<file path="src/rtl/uart_tx.sv">
// UART transmitter: AXI4-Stream byte in, 8N1-style frame out on txd.
// A one-entry hold register lets the next byte load on the last stop cycle, so frames run back-to-back.
module uart_tx #(
    parameter int DATA_BITS    = 8,
    parameter int STOP_BITS    = 1,
    parameter int CLKS_PER_BIT = 8
) (
    input  logic       clk,
    input  logic       resetn,
    input  logic [7:0] s_tdata,
    input  logic       s_tvalid,
    output logic       s_tready,
    output logic       txd,
    output logic       busy
);

    if (CLKS_PER_BIT < 2) begin : g_bad_clks
        $error("uart_tx: CLKS_PER_BIT must be >= 2");
    end
    if (DATA_BITS < 5 || DATA_BITS > 8) begin : g_bad_data
        $error("uart_tx: DATA_BITS must be 5..8");
    end
    if (STOP_BITS < 1 || STOP_BITS > 2) begin : g_bad_stop
        $error("uart_tx: STOP_BITS must be 1..2");
    end

    localparam int CNT_W = $clog2(CLKS_PER_BIT);

    typedef enum logic [1:0] {IDLE, START, DATA, STOP} state_t;

    state_t               state, state_n;
    logic [CNT_W-1:0]     baud_cnt, baud_cnt_n;
    logic [2:0]           bit_idx, bit_idx_n;
    logic [DATA_BITS-1:0] shift, shift_n;
    logic [DATA_BITS-1:0] hold, hold_n;
    logic                 hold_full, hold_full_n;
    logic                 txd_n;
    logic                 last_baud;
    logic                 shifter_free;

    assign s_tready = ~hold_full;
    assign busy     = (state != IDLE) | hold_full;

    always_comb begin
        state_n     = state;
        baud_cnt_n  = baud_cnt;
        bit_idx_n   = bit_idx;
        shift_n     = shift;
        hold_n      = hold;
        hold_full_n = hold_full;
        txd_n       = 1'b1;

        last_baud    = (baud_cnt == CNT_W'(CLKS_PER_BIT - 1));
        shifter_free = (state == IDLE) ||
                       (state == STOP && last_baud && bit_idx == 3'(STOP_BITS - 1));

        unique case (state)
            IDLE: ;
            START: begin
                if (last_baud) begin
                    state_n    = DATA;
                    baud_cnt_n = '0;
                    bit_idx_n  = '0;
                end else begin
                    baud_cnt_n = baud_cnt + CNT_W'(1);
                end
            end
            DATA: begin
                if (last_baud) begin
                    baud_cnt_n = '0;
                    shift_n    = shift >> 1;
                    if (bit_idx == 3'(DATA_BITS - 1)) begin
                        state_n   = STOP;
                        bit_idx_n = '0;
                    end else begin
                        bit_idx_n = bit_idx + 3'd1;
                    end
                end else begin
                    baud_cnt_n = baud_cnt + CNT_W'(1);
                end
            end
            STOP: begin
                if (last_baud) begin
                    baud_cnt_n = '0;
                    if (bit_idx == 3'(STOP_BITS - 1)) begin
                        state_n   = IDLE;
                        bit_idx_n = '0;
                    end else begin
                        bit_idx_n = bit_idx + 3'd1;
                    end
                end else begin
                    baud_cnt_n = baud_cnt + CNT_W'(1);
                end
            end
            default: state_n = IDLE;
        endcase

        // Load overrides the STOP->IDLE exit so the next start bit follows with no gap.
        if (hold_full && shifter_free) begin
            shift_n     = hold;
            hold_full_n = 1'b0;
            state_n     = START;
            baud_cnt_n  = '0;
            bit_idx_n   = '0;
        end

        // Never coincides with a load: a load needs hold_full, a handshake needs ~hold_full.
        if (s_tvalid && !hold_full) begin
            hold_n      = s_tdata[DATA_BITS-1:0];
            hold_full_n = 1'b1;
        end

        // txd is registered, so it is computed from the next state.
        unique case (state_n)
            START:   txd_n = 1'b0;
            DATA:    txd_n = shift_n[0];
            default: txd_n = 1'b1;
        endcase
    end

    always_ff @(posedge clk) begin
        if (!resetn) begin
            state     <= IDLE;
            baud_cnt  <= '0;
            bit_idx   <= '0;
            shift     <= '0;
            hold      <= '0;
            hold_full <= 1'b0;
            txd       <= 1'b1;
        end else begin
            state     <= state_n;
            baud_cnt  <= baud_cnt_n;
            bit_idx   <= bit_idx_n;
            shift     <= shift_n;
            hold      <= hold_n;
            hold_full <= hold_full_n;
            txd       <= txd_n;
        end
    end

endmodule

</file>
<file path="config.mk">
export PLATFORM = ihp-sg13g2
export DESIGN_NAME = uart_tx
export DESIGN_NICKNAME = d
export VERILOG_FILES = /design/src/rtl/uart_tx.sv
export SDC_FILE = /design/constraint.sdc
export NUM_CORES = 1
export LEC_CHECK = 0
export BUFFER_PORTS_ARGS = -buffer_cell sg13g2_buf_4
export CAP_MARGIN = 25
export CORE_MARGIN = 20
export CORE_UTILIZATION = 40
export CTS_CLUSTER_DIAMETER = 40
export DETAILED_ROUTE_END_ITERATION = 12
export MAX_ROUTING_LAYER = Metal4
export PLACE_DENSITY = 0.69
export SYNTH_ARGS = -nofsm -noshare
export SYNTH_HDL_FRONTEND = slang
export SYNTH_SLANG_ARGS = --single-unit
</file>
<file path="constraint.sdc">
create_clock -name clk -period 1.92 [get_ports clk]
set_input_delay 0.096 -clock clk [delete_from_list [all_inputs] [get_ports clk]]
set_output_delay 0.096 -clock clk [all_outputs]
set_load 0.02 [all_outputs]
</file>
==> results.py, run 1 <==
metrics = {
    "run_status": {
        "status": "finished clean",
    },
    "critical_path": {
        "path_max_fanout": 7,
        "largest_stage_delay_on_the_critical_path_ps": 300,
        "worst-endpoint-required_ps": 2000,
        "critical_path.most_common_cell": "sg13g2_buf_1",
        "crit_arrival_ps": 1550,
        "worst_path_max_delay_cell": "sg13g2_o21ai_1",
        "critical_path.endpoint_type": "flip-flop",
        "path_class": "reg -> reg",
        "path_cells": "buf_1 -> nand2b_1 -> nor4_2 -> o21ai_1 -> buf_1 -> and3_1 -> a21o_1",
        "critPathLaunchType": "flip-flop",
    },
    "timing": {
        "max_freq_mhz": 676,
        "pins_over_their_fanout_limit": 0,
        "slew_headroom_pct": 86.2,
        "finalClockSkew_ps": 1.86,
        "hold_violations": 0,
        "worst_slew_pin_slew_ps": 347,
        "period_share_pct": 77.0,
        "setup_tns_ps": 0,
        "maxSlewViolCount": 0,
        "setup_viol": 0,
        "finalWorstPathRequiredPeriod_ps": 1480,
        "rsz0062_at_grt": "no",
    },
    "clocking": {
        "tritoncts": "done",
        "postCtsResizedCells": 0,
        "clock_path_buffers": 2,
        "post_cts_hold_buffer_count": 0,
        "number_of_buffers_inserted_by_post_cts_setup_repair": 0,
        "ctsHtreeMaxLevel": 2,
        "clock_latency_ps": 190,
        "cts.sinks": 26,
        "cts-buffers-inserted": 5,
        "cts_root_buf": "sg13g2_buf_4",
        "cts.clk_slew.worst_paths_ps": 50,
    },
    "layout": {
        "syn2layout_area_growth_pct": 16.8,
        "final_nets": 202,
        "drive_above_1_share_pct": 12.0,
        "final_area_um2": 2830,
        "layout.cells.non_filler": 191,
        "antennaDiodeCount": 0,
        "final_core_util_pct": 50.9,
    },
    "route": {
        "drt_pass1_iterations": 4,
        "routedLengthmetal2_um": 1870,
        "drt-total-wl_um": 3710,
        "drcViolationCount": 0,
        "wl_metal4_um": 180,
        "via_count": 1090,
        "detail_route.vias_per_cell": 5.71,
        "metal3_wirelength_um": 1670,
        "initialDrtViolationCount": 67,
        "wire_per_inst_um": 19.4,
        "detail-route-antenna-nets": 0,
    },
    "power": {
        "netSwitchingPower_uw": 168,
        "power_report.internal_total_uw": 894,
        "leakage_power_summed_over_all_cells_nw": 183,
        "irDropWorstVdd_v": 0.00351,
        "power.combinational.fraction_pct": 8.2,
        "power.share.clock_pct": 19.6,
        "power.switching_fraction_pct": 15.8,
        "p_per_area_nw_per_um2": 376,
        "seq_power_share_pct": 72.2,
    },
    "global_route": {
        "wire_length_of_the_first_global_routing_pass_um": 6290,
        "via_count_of_the_first_global_routing_pass": 1110,
        "antenna_found_initial": 0,
        "grt_start_max_net_pins": 9,
        "grt.overflow.total": 0,
        "grtUsageTotal_pct": 5.66,
    },
    "floorplan": {
        "io-pin-count": 14,
        "tapCellCount": 0,
        "placeableCoreArea_um2": 5550,
        "initial_utilization_pct": 43.6,
        "chipWidth_um": 118,
        "row_count": 19,
        "floorplan_die_area_um2": 13900,
        "die_h_um": 118,
    },
    "placement": {
        "port-buffer-count": 13,
        "dp_hpwl_um": 2950,
        "placedCellCount": 184,
        "weighted_congestion_reported_at_the_end_of_routability_driven_placement": 0.615,
        "placement.cell_area_um2": 2740,
    },
    "yosys": {
        "synth_top_flop_cell": "sg13g2_dfrbpq_1",
        "post_synth_instance_area_um2": 2420,
        "ys_warn_count": 1,
        "biggest_area_contributors_in_the_synthesized_netlist": "sg13g2_dfrbpq_1, sg13g2_o21ai_1, sg13g2_nand2_1, sg13g2_a21oi_1, sg13g2_nand3_1",
        "synthesis.area_per_instance_um2": 16.7,
        "netlist.top_cell.by_area": "sg13g2_dfrbpq_1",
        "synthesis.instances": 145,
        "synth_top_cell_area_share_pct": 52.7,
        "post_synth_top_cells": "sg13g2_dfrbpq_1, sg13g2_o21ai_1, sg13g2_nand2_1, sg13g2_a21oi_1, sg13g2_nor2_1",
        "synthMostInstantiatedCell": "sg13g2_dfrbpq_1",
        "synth_cell_type_count": 27,
        "synthesis_stage_register_bit_count": 26,
        "synth.yosys.seq_area_share_pct": 52.7,
    },
    "flow_run": {
        "timing.max_cap.violations": 0,
    },
    "hold_path": {
        "min_path_type": "in -> reg",
    },
}
==> cell usage in the layout (no fill, tap or decap), drive strengths merged, types with 6 or more instances in the layout <==
master  synthesis  final
a21o            6      6
a21oi          12     12
buf             7     26
dfrbpq         26     26
inv             5      7
nand2          20     20
nand3          10     10
nor2           12     12
o21ai          21     21
tiehi           1     26
==> sequential cells by signal (all words and copies together) (netlist names) <==
| signal | flops |
|---|---|
| txd | 1 |
| hold_full | 1 |
| shift | 8 |
| baud_cnt | 3 |
| hold | 8 |
| state | 2 |
| bit_idx | 3 |
==> stage by stage <==
step	hold slack [ps]	power, mW	setup WS [ps]
after floorplan	202	0.837	838
after global placement	268	0.860	541
after detailed placement	269	0.863	473
after CTS	58.7	1.07	459
after global routing	62.9	1.10	355
final	70.8	1.06	441
==> cell type report <==
cell class,count,area (um^2)
inverters,5,27.2
clock buffers,5,72.6
flip-flops and latches,26,1270
multi-input cells,106,1010
tie cells,26,189
clock inverters,2,10.9
fillers,315,2730
repair buffers,21,247
==> worst paths after layout <==
path / startpoint / to / slack (ps) / depth (start not counted)
worst min register to register: hold[1]$_SDFFE_PN0P_ / hold[1]$_SDFFE_PN0P_ / 310 / 2
worst min-delay path: s_tdata[7] / hold[7]$_SDFFE_PN0P_ / 70 / 3
worst max register to register: state[0]$_SDFF_PN0_ / shift[1]$_SDFFE_PN0P_ / 440 / 7
worst max-delay path: state[0]$_SDFF_PN0_ / shift[1]$_SDFFE_PN0P_ / 440 / 7
==> routing by layer <==
layer / part of all wire (%) / up-vias / global-route usage, %
Metal5: 0 / - / -
Metal2: 50 / 471 / 10.2
Metal4: 4.8 / 0 / 0.137
Metal3: 45 / 33 / 6.39
Metal1: - / 586 / -
==> cells by family (layout without fill, tap and decap cells) <==
kind of cell | Yosys count | in the layout | synth area share (%)
xor gates and xnor gates | 3 | 3 | 1.80
AOI/OAI and AO/OA | 44 | 44 | 17.8
and+or+nand+nor | 57 | 57 | 20.4
DFF | 26 | 26 | 52.7
muxes | 2 | 2 | 1.58
other | 1 | 26 | 0.300
buffers and inverters | 12 | 33 | 5.48
==> power groups by stage <==
stage / Clock, mW / Combinational (mW) / Sequential, mW
floorplan: 0 / 0.0620 / 0.775
global placement: 0 / 0.0836 / 0.776
CTS: 0.219 / 0.0860 / 0.767
global route: 0.239 / 0.0974 / 0.768
finish: 0.208 / 0.0866 / 0.767
detailed placement: 0 / 0.0856 / 0.777
==> critical path, delay by kind of cell (launching register included) <==
kind | cells | cell delay (ps)
AOI/OAI and AO/OA | 2 | 430
buffers and inverters | 2 | 350
DFF | 1 | 190
and+or+nand+nor | 3 | 380
Note: power is estimated with default switching activity, not from simulation.
==> run 2: changes to the inputs <==
- ABC_AREA: default -> 1
- clock period: 1.92 -> 1.4 ns (I/O delays scaled with it)
==> run 2 against run 1 <==
Compared with the run above: clock power rose by 42%; synthesized cell count rose by 1.4%; via count decreased by 6.7%; die area fell by 4.1%; utilization grew 0.11 points; largest cell class unchanged; largest power group unchanged.
==> results.py, run 2 <==
metrics = {
    "yosys": {
        "post_synth_top_cells": "sg13g2_dfrbpq_1, sg13g2_a21oi_1, sg13g2_nand2_1, sg13g2_inv_1, sg13g2_o21ai_1",
        "synthMostInstantiatedCell": "sg13g2_dfrbpq_1",
        "synthesis.instances": 147,
        "synthesis_stage_register_bit_count": 26,
        "synth_top_flop_cell": "sg13g2_dfrbpq_1",
        "synthesis.area_per_instance_um2": 15.4,
        "biggest_area_contributors_in_the_synthesized_netlist": "sg13g2_dfrbpq_1, sg13g2_a21oi_1, sg13g2_nand2_1, sg13g2_inv_1, sg13g2_o21ai_1",
        "post_synth_instance_area_um2": 2270,
        "synth.yosys.seq_area_share_pct": 56.1,
        "synth_top_cell_area_share_pct": 56.1,
        "ys_warn_count": 1,
        "netlist.top_cell.by_area": "sg13g2_dfrbpq_1",
        "synth_cell_type_count": 16,
    },
    "floorplan": {
        "tapCellCount": 0,
        "initial_utilization_pct": 42.2,
        "chipWidth_um": 115,
        "io-pin-count": 14,
        "row_count": 19,
        "floorplan_die_area_um2": 13300,
        "die_h_um": 115,
        "placeableCoreArea_um2": 5380,
    },
    "power": {
        "leakage_power_summed_over_all_cells_nw": 172,
        "irDropWorstVdd_v": 0.00422,
        "p_per_area_nw_per_um2": 536,
    },
    "placement": {
        "weighted_congestion_reported_at_the_end_of_routability_driven_placement": 0.595,
        "port-buffer-count": 13,
        "dp_hpwl_um": 2900,
    },
    "critical_path": {
        "path_cells": "nand2_2 -> nor2_2 -> nand2_2 -> nand2_2 -> nand2_2 -> nor2_2 -> buf_1 -> nor2_2 -> nand2_1 -> a21oi_1",
        "path_class": "reg -> reg",
        "worst-endpoint-required_ps": 1480,
        "crit_arrival_ps": 1230,
        "largest_stage_delay_on_the_critical_path_ps": 210,
        "critPathLaunchType": "flip-flop",
        "timing.critical_path.buf_inv": 1,
        "r2r-end": "shift[2]$_SDFFE_PN0P_",
        "critical_path.endpoint_type": "flip-flop",
        "worst_path_max_delay_cell": "sg13g2_dfrbpq_1",
        "critical_path.most_common_cell": "sg13g2_nand2_2",
        "rr_worst_depth": 10,
        "reg2reg_slack_ps": 240,
        "path_max_fanout": 7,
        "r2r-start": "baud_cnt[0]$_SDFFE_PP0P_",
        "cp_top_family": "simple AND/OR/NAND/NOR gates",
    },
    "timing": {
        "max_freq_mhz": 864,
        "pins_over_their_fanout_limit": 0,
        "slew_headroom_pct": 90.3,
        "period_share_pct": 82.6,
        "worst_slew_pin_slew_ps": 243,
        "tightest_hold_margin_ps": 31.6,
        "finalWorstPathRequiredPeriod_ps": 1160,
        "maxSlewViolCount": 0,
        "hold_violations": 0,
        "setup_tns_ps": 0,
        "finalClockSkew_ps": 2.67,
        "rsz0062_at_grt": "no",
        "setup_viol": 0,
    },
    "run_status": {
        "status": "finished clean",
    },
    "route": {
        "detail-route-antenna-nets": 0,
        "drt-total-wl_um": 3640,
        "detail_route.vias_per_cell": 5.22,
        "via_count": 1017,
        "initialDrtViolationCount": 59,
        "wire_per_inst_um": 18.7,
        "drt_pass1_iterations": 4,
        "drcViolationCount": 0,
    },
    "global_route": {
        "wire_length_of_the_first_global_routing_pass_um": 6100,
        "grt_start_max_net_pins": 9,
        "globalRoutemetal3Util_pct": 6.12,
        "grt.overflow.total": 0,
        "antenna_found_initial": 0,
        "grtUsageTotal_pct": 5.68,
        "via_count_of_the_first_global_routing_pass": 1069,
        "grt.metal2_usage_pct": 10.8,
        "groute.layer.metal4.usage_pct": 0,
        "busiest_layer": "Metal2",
    },
    "clocking": {
        "ctsHtreeMaxLevel": 2,
        "clock_latency_ps": 200,
        "cts.sinks": 26,
        "clock_path_buffers": 2,
        "tritoncts": "done",
        "cts.clk_slew.worst_paths_ps": 50,
        "number_of_buffers_inserted_by_post_cts_setup_repair": 0,
        "cts_root_buf": "sg13g2_buf_4",
        "post_cts_hold_buffer_count": 0,
        "postCtsResizedCells": 0,
        "cts-buffers-inserted": 5,
    },
    "layout": {
        "multi_input_comb_area_um2": 849,
        "syn2layout_area_growth_pct": 20.9,
        "most-common-layout-cells": "sg13g2_dfrbpq_1, sg13g2_tiehi, sg13g2_nand2_1, sg13g2_a21oi_1, sg13g2_inv_1",
        "n_fill_cell": 328,
        "final-seq-area_um2": 1270,
        "drive_above_1_share_pct": 15.9,
        "final_nets": 206,
        "antennaDiodeCount": 0,
        "layout_top_registers": "hold: 8 flops, shift: 8 flops",
    },
    "hold_path": {
        "min_path_type": "in -> reg",
        "worstHoldStart": "s_tdata[5]",
        "min_delay_path_depth": 3,
        "timing.hold.worst_endpoint": "hold[5]$_SDFFE_PN0P_",
    },
    "flow_run": {
        "timing.max_cap.violations": 0,
    },
}
## run 2: cell count changes after synthesis, moves of 3 or more
cell,change
sg13g2_a21oi_1,+11
sg13g2_nor2_1,-3
sg13g2_and2_1,-3
sg13g2_buf_4,-3
sg13g2_a21o_1,-6
sg13g2_nand2_1,+4
sg13g2_nand2_2,+5
sg13g2_nor2_2,+6
sg13g2_nand3_1,-4
sg13g2_nor3_1,+4
sg13g2_o21ai_1,-11
sg13g2_inv_1,+15
## run 2: area by class of cell
cell class                      instances  share of cell area (%)
Clock buffer                            5                    2.65
Clock inverter                          2                   0.397
Inverter                               21                    4.23
Multi-Input combinational cell         96                    31.0
Sequential cell                        26                    46.4
Tie cell                               26                    6.88
Timing Repair Buffer                   19                    8.47
## run 2: how the worst max path moves through the flow
| stage | start | end | slack (ps) | depth (start not counted) |
|---|---|---|---|---|
| 2_1_floorplan | baud_cnt[0]$_SDFFE_PP0P_ | txd$_SDFF_PN1_ | 470 | 10 |
| 3_3_place_gp | baud_cnt[0]$_SDFFE_PP0P_ | shift[5]$_SDFFE_PN0P_ | 350 | 10 |
| 3_5_place_dp | baud_cnt[0]$_SDFFE_PP0P_ | shift[6]$_SDFFE_PN0P_ | 260 | 10 |
| 4_1_cts | baud_cnt[0]$_SDFFE_PP0P_ | shift[6]$_SDFFE_PN0P_ | 250 | 10 |
| 5_1_grt | baud_cnt[0]$_SDFFE_PP0P_ | shift[5]$_SDFFE_PN0P_ | 140 | 7 |
| 6_report | baud_cnt[0]$_SDFFE_PP0P_ | shift[2]$_SDFFE_PN0P_ | 240 | 10 |
## run 2: cells by family (layout without fill, tap and decap cells)
kind of cell | count (synthesis) | count (layout) | synth area share, %
and+or+nand+nor | 57 | 57 | 21.3
other | 1 | 26 | 0.320
buffers and inverters | 24 | 47 | 6.16
DFF | 26 | 26 | 56.1
AOI/OAI and AO/OA | 39 | 39 | 16.1
## run 2: layer usage
| layer | share of wire (%) | wire length, um |
|---|---|---|
| Metal2 | 58 | 2100 |
| Metal3 | 40 | 1460 |
| Metal4 | 2.4 | 88 |
| Metal5 | 0 | 0 |
## run 2: per-stage QoR
step,setup slack [ps],utilization (%),power [mW],area (um^2),instances
4_1_cts,248,51.0,1.48,2740,195
3_5_place_dp,262,49.5,1.19,2660,188
5_1_grt,145,51.0,1.53,2740,195
6_report,243,51.0,1.47,2740,195
3_3_place_gp,348,49.5,1.18,2660,188
2_1_floorplan,469,-,1.14,2450,172
## run 2: where the power goes
part	switching (mW)	internal [mW]
logic	0.0682	0.0454
registers	0.0149	1.04
clock network	0.160	0.136
total	0.243	1.23
## run 2: worst register-to-register path: cells and delay by family, from the launching register on
kind	cells	stage delay, ps
flip-flops	1	210
buffers and inverters	1	150
AND/OR/NAND/NOR	8	610
AO/OA/AOI/OAI	1	60
==> run 3: changes to the inputs <==
- ABC_AREA: 1 -> 0
- clock period: 1.4 -> 1.16 ns (I/O delays scaled with it)
==> run 3 against run 2 <==
Compared with the run above: clock skew is 1.7 ps higher; sequential power is 20% higher; non-clock buffer count is 11 higher; critical path depth is 4 lower; sequential share of layout area is 2.6 points lower; via count is 11% higher; first-iteration DRC count is 37% higher; sequential cell count stayed put; hold slack worse by 2.9 ps; clock power is 19% higher; clock-buffer cell count stayed put; critical endpoint is now shift[4]$_SDFFE_PN0P_.
==> results.py, run 3 (synthesis gave the netlist of run 1 again) <==
metrics = {
    "run_status": {
        "status": "finished clean",
    },
    "clocking": {
        "clock_path_buffers": 2,
        "cts-buffers-inserted": 5,
        "tritoncts": "done",
        "ctsHtreeMaxLevel": 2,
        "clock_latency_ps": 200,
        "cts.sinks": 26,
        "cts.clk_slew.worst_paths_ps": 50,
        "post_cts_hold_buffer_count": 0,
        "cts_root_buf": "sg13g2_buf_4",
    },
    "timing": {
        "rsz0062_at_grt": "yes",
        "timing.final.ws_setup_ps": 78.5,
        "hold_violations": 0,
        "period_share_pct": 93.2,
        "worst_slew_pin_slew_ps": 275,
        "max_freq_mhz": 925,
        "slew_headroom_pct": 89.0,
        "pins_over_their_fanout_limit": 0,
        "maxSlewViolCount": 0,
        "setup_viol": 0,
        "setup_tns_ps": 0,
        "finalWorstPathRequiredPeriod_ps": 1080,
        "tightest_hold_margin_ps": 28.7,
        "finalClockSkew_ps": 4.39,
    },
    "layout": {
        "drive_above_1_share_pct": 14.0,
        "layout_top_registers": "hold: 8 flops, shift: 8 flops",
        "syn2layout_area_growth_pct": 20.2,
        "most-common-layout-cells": "sg13g2_dfrbpq_1, sg13g2_tiehi, sg13g2_o21ai_1, sg13g2_nand2_1, sg13g2_buf_4",
        "antennaDiodeCount": 0,
        "final_nets": 211,
        "final_area_um2": 2910,
        "layout.cells.non_filler": 200,
    },
    "hold_path": {
        "worstHoldStart": "s_tdata[7]",
        "min_path_type": "in -> reg",
        "timing.hold.worst_endpoint": "hold[7]$_SDFFE_PN0P_",
        "min_delay_path_depth": 3,
    },
    "route": {
        "wl_metal4_um": 175,
        "detail-route-antenna-nets": 0,
        "detail_route.vias_per_cell": 5.64,
        "via_count": 1128,
        "routedLengthmetal2_um": 1950,
        "wire_per_inst_um": 19.1,
        "drcViolationCount": 0,
        "drt-total-wl_um": 3830,
        "drt_pass1_iterations": 4,
        "initialDrtViolationCount": 81,
        "metal3_wirelength_um": 1710,
    },
    "global_route": {
        "via_count_of_the_first_global_routing_pass": 1142,
        "wire_length_of_the_first_global_routing_pass_um": 6350,
        "grt_start_max_net_pins": 9,
        "antenna_found_initial": 0,
        "grt.overflow.total": 0,
        "grtUsageTotal_pct": 5.75,
    },
    "power": {
        "seq_power_share_pct": 71.6,
        "p_per_area_nw_per_um2": 609,
        "power.combinational.fraction_pct": 8.6,
        "power.share.clock_pct": 19.9,
        "leakage_power_summed_over_all_cells_nw": 175,
        "power.switching_fraction_pct": 16.2,
        "power_report.internal_total_mw": 1.48,
        "netSwitchingPower_uw": 287,
        "irDropWorstVdd_v": 0.00456,
    },
    "floorplan": {
        "initial_utilization_pct": 43.6,
        "die_h_um": 118,
        "floorplan_die_area_um2": 13900,
        "tapCellCount": 0,
        "chipWidth_um": 118,
        "io-pin-count": 14,
        "row_count": 19,
        "placeableCoreArea_um2": 5550,
    },
    "placement": {
        "placement.cell_area_um2": 2790,
        "port-buffer-count": 13,
        "weighted_congestion_reported_at_the_end_of_routability_driven_placement": 0.614,
        "detailedPlace.worstSlack_ps": 61.5,
        "placedCellCount": 191,
        "dp_hpwl_um": 2920,
    },
    "critical_path": {
        "worst_path_max_delay_cell": "sg13g2_dfrbpq_1",
        "r2r-start": "baud_cnt[1]$_SDFFE_PP0P_",
        "timing.critical_path.buf_inv": 1,
        "reg2reg_slack_ps": 80,
        "path_cells": "nand4_1 -> nor4_2 -> o21ai_1 -> buf_2 -> o21ai_1 -> a21o_1",
        "cp_top_family": "compound AO/OA/AOI/OAI gates",
        "path_class": "reg -> reg",
        "crit_arrival_ps": 1160,
        "r2r-end": "shift[4]$_SDFFE_PN0P_",
        "critical_path.most_common_cell": "sg13g2_o21ai_1",
        "rr_worst_depth": 6,
        "path_max_fanout": 7,
        "critPathLaunchType": "flip-flop",
        "critical_path.endpoint_type": "flip-flop",
        "largest_stage_delay_on_the_critical_path_ps": 190,
        "worst-endpoint-required_ps": 1240,
    },
    "flow_run": {
        "timing.max_cap.violations": 0,
    },
}
==> run 3: cell count changes in the layout (fill, tap and decap cells not counted), moves of 4 or more <==
cell            delta
sg13g2_inv_1      -15
sg13g2_a21oi_1    -11
sg13g2_o21ai_1    +11
sg13g2_buf_1       +8
sg13g2_a21o_1      +6
sg13g2_nand2_2     -5
sg13g2_nor2_2      -5
sg13g2_nor3_1      -5
sg13g2_nand2_1     -4
sg13g2_nand3_1     +4
==> run 3: area by class of cell <==
cell class / count / area [um^2]
Fill cell: 334 / 2640
Sequential cell: 26 / 1270
Multi-Input combinational cell: 106 / 1020
Timing Repair Buffer: 30 / 318
Tie cell: 26 / 189
Clock buffer: 5 / 72.6
Inverter: 5 / 27.2
Clock inverter: 2 / 10.9
==> run 3: stage by stage <==
step / utilization, % / power (mW)
2_1_floorplan: - / 1.38
3_3_place_gp: 50.3 / 1.43
3_5_place_dp: 50.3 / 1.43
4_1_cts: 51.8 / 1.78
5_1_grt: 52.4 / 1.83
6_report: 52.4 / 1.77
==> run 3: worst max-delay path by stage <==
stage,startpoint,end,slack [ps],depth (start not counted)
after floorplan,state[1]$_SDFF_PN0_,shift[2]$_SDFFE_PN0P_,80,6
after global placement,state[1]$_SDFF_PN0_,shift[5]$_SDFFE_PN0P_,80,6
after detailed placement,state[1]$_SDFF_PN0_,hold_full$_SDFFE_PN0P_,60,6
after CTS,state[1]$_SDFF_PN0_,hold_full$_SDFFE_PN0P_,30,6
after global routing,state[1]$_SDFF_PN0_,baud_cnt[1]$_SDFFE_PP0P_,-20,6
final,baud_cnt[1]$_SDFFE_PP0P_,shift[4]$_SDFFE_PN0P_,80,6
==> run 3: per-layer routing <==
metal	vias up	share of wire [%]	track usage, %
Metal1	607	-	-
Metal3	35	45	6.75
Metal4	0	4.6	0.0341
Metal2	486	51	10.1
Metal5	-	0	-
==> run 3: worst min-delay path, cell delays in order <==
cell	delay (ps)
sg13g2_buf_4	60
sg13g2_nand2_1	30
sg13g2_a21oi_1	50
==> run 3: power by group through the flow <==
stage | sequential, mW | combinational [mW] | clock (mW)
finish | 1.27 | 0.152 | 0.352
global route | 1.27 | 0.171 | 0.394
CTS | 1.27 | 0.149 | 0.362
detailed placement | 1.28 | 0.147 | 0
global placement | 1.28 | 0.144 | 0
floorplan | 1.28 | 0.103 | 0
==> run 3: timing repair <==
action | in CTS | in global routing
gates resized for setup | 0 | 5
setup buffers | 0 | 2
hold endpoints to repair | 0 | 0
endpoints found under the setup margin | 0 | 15
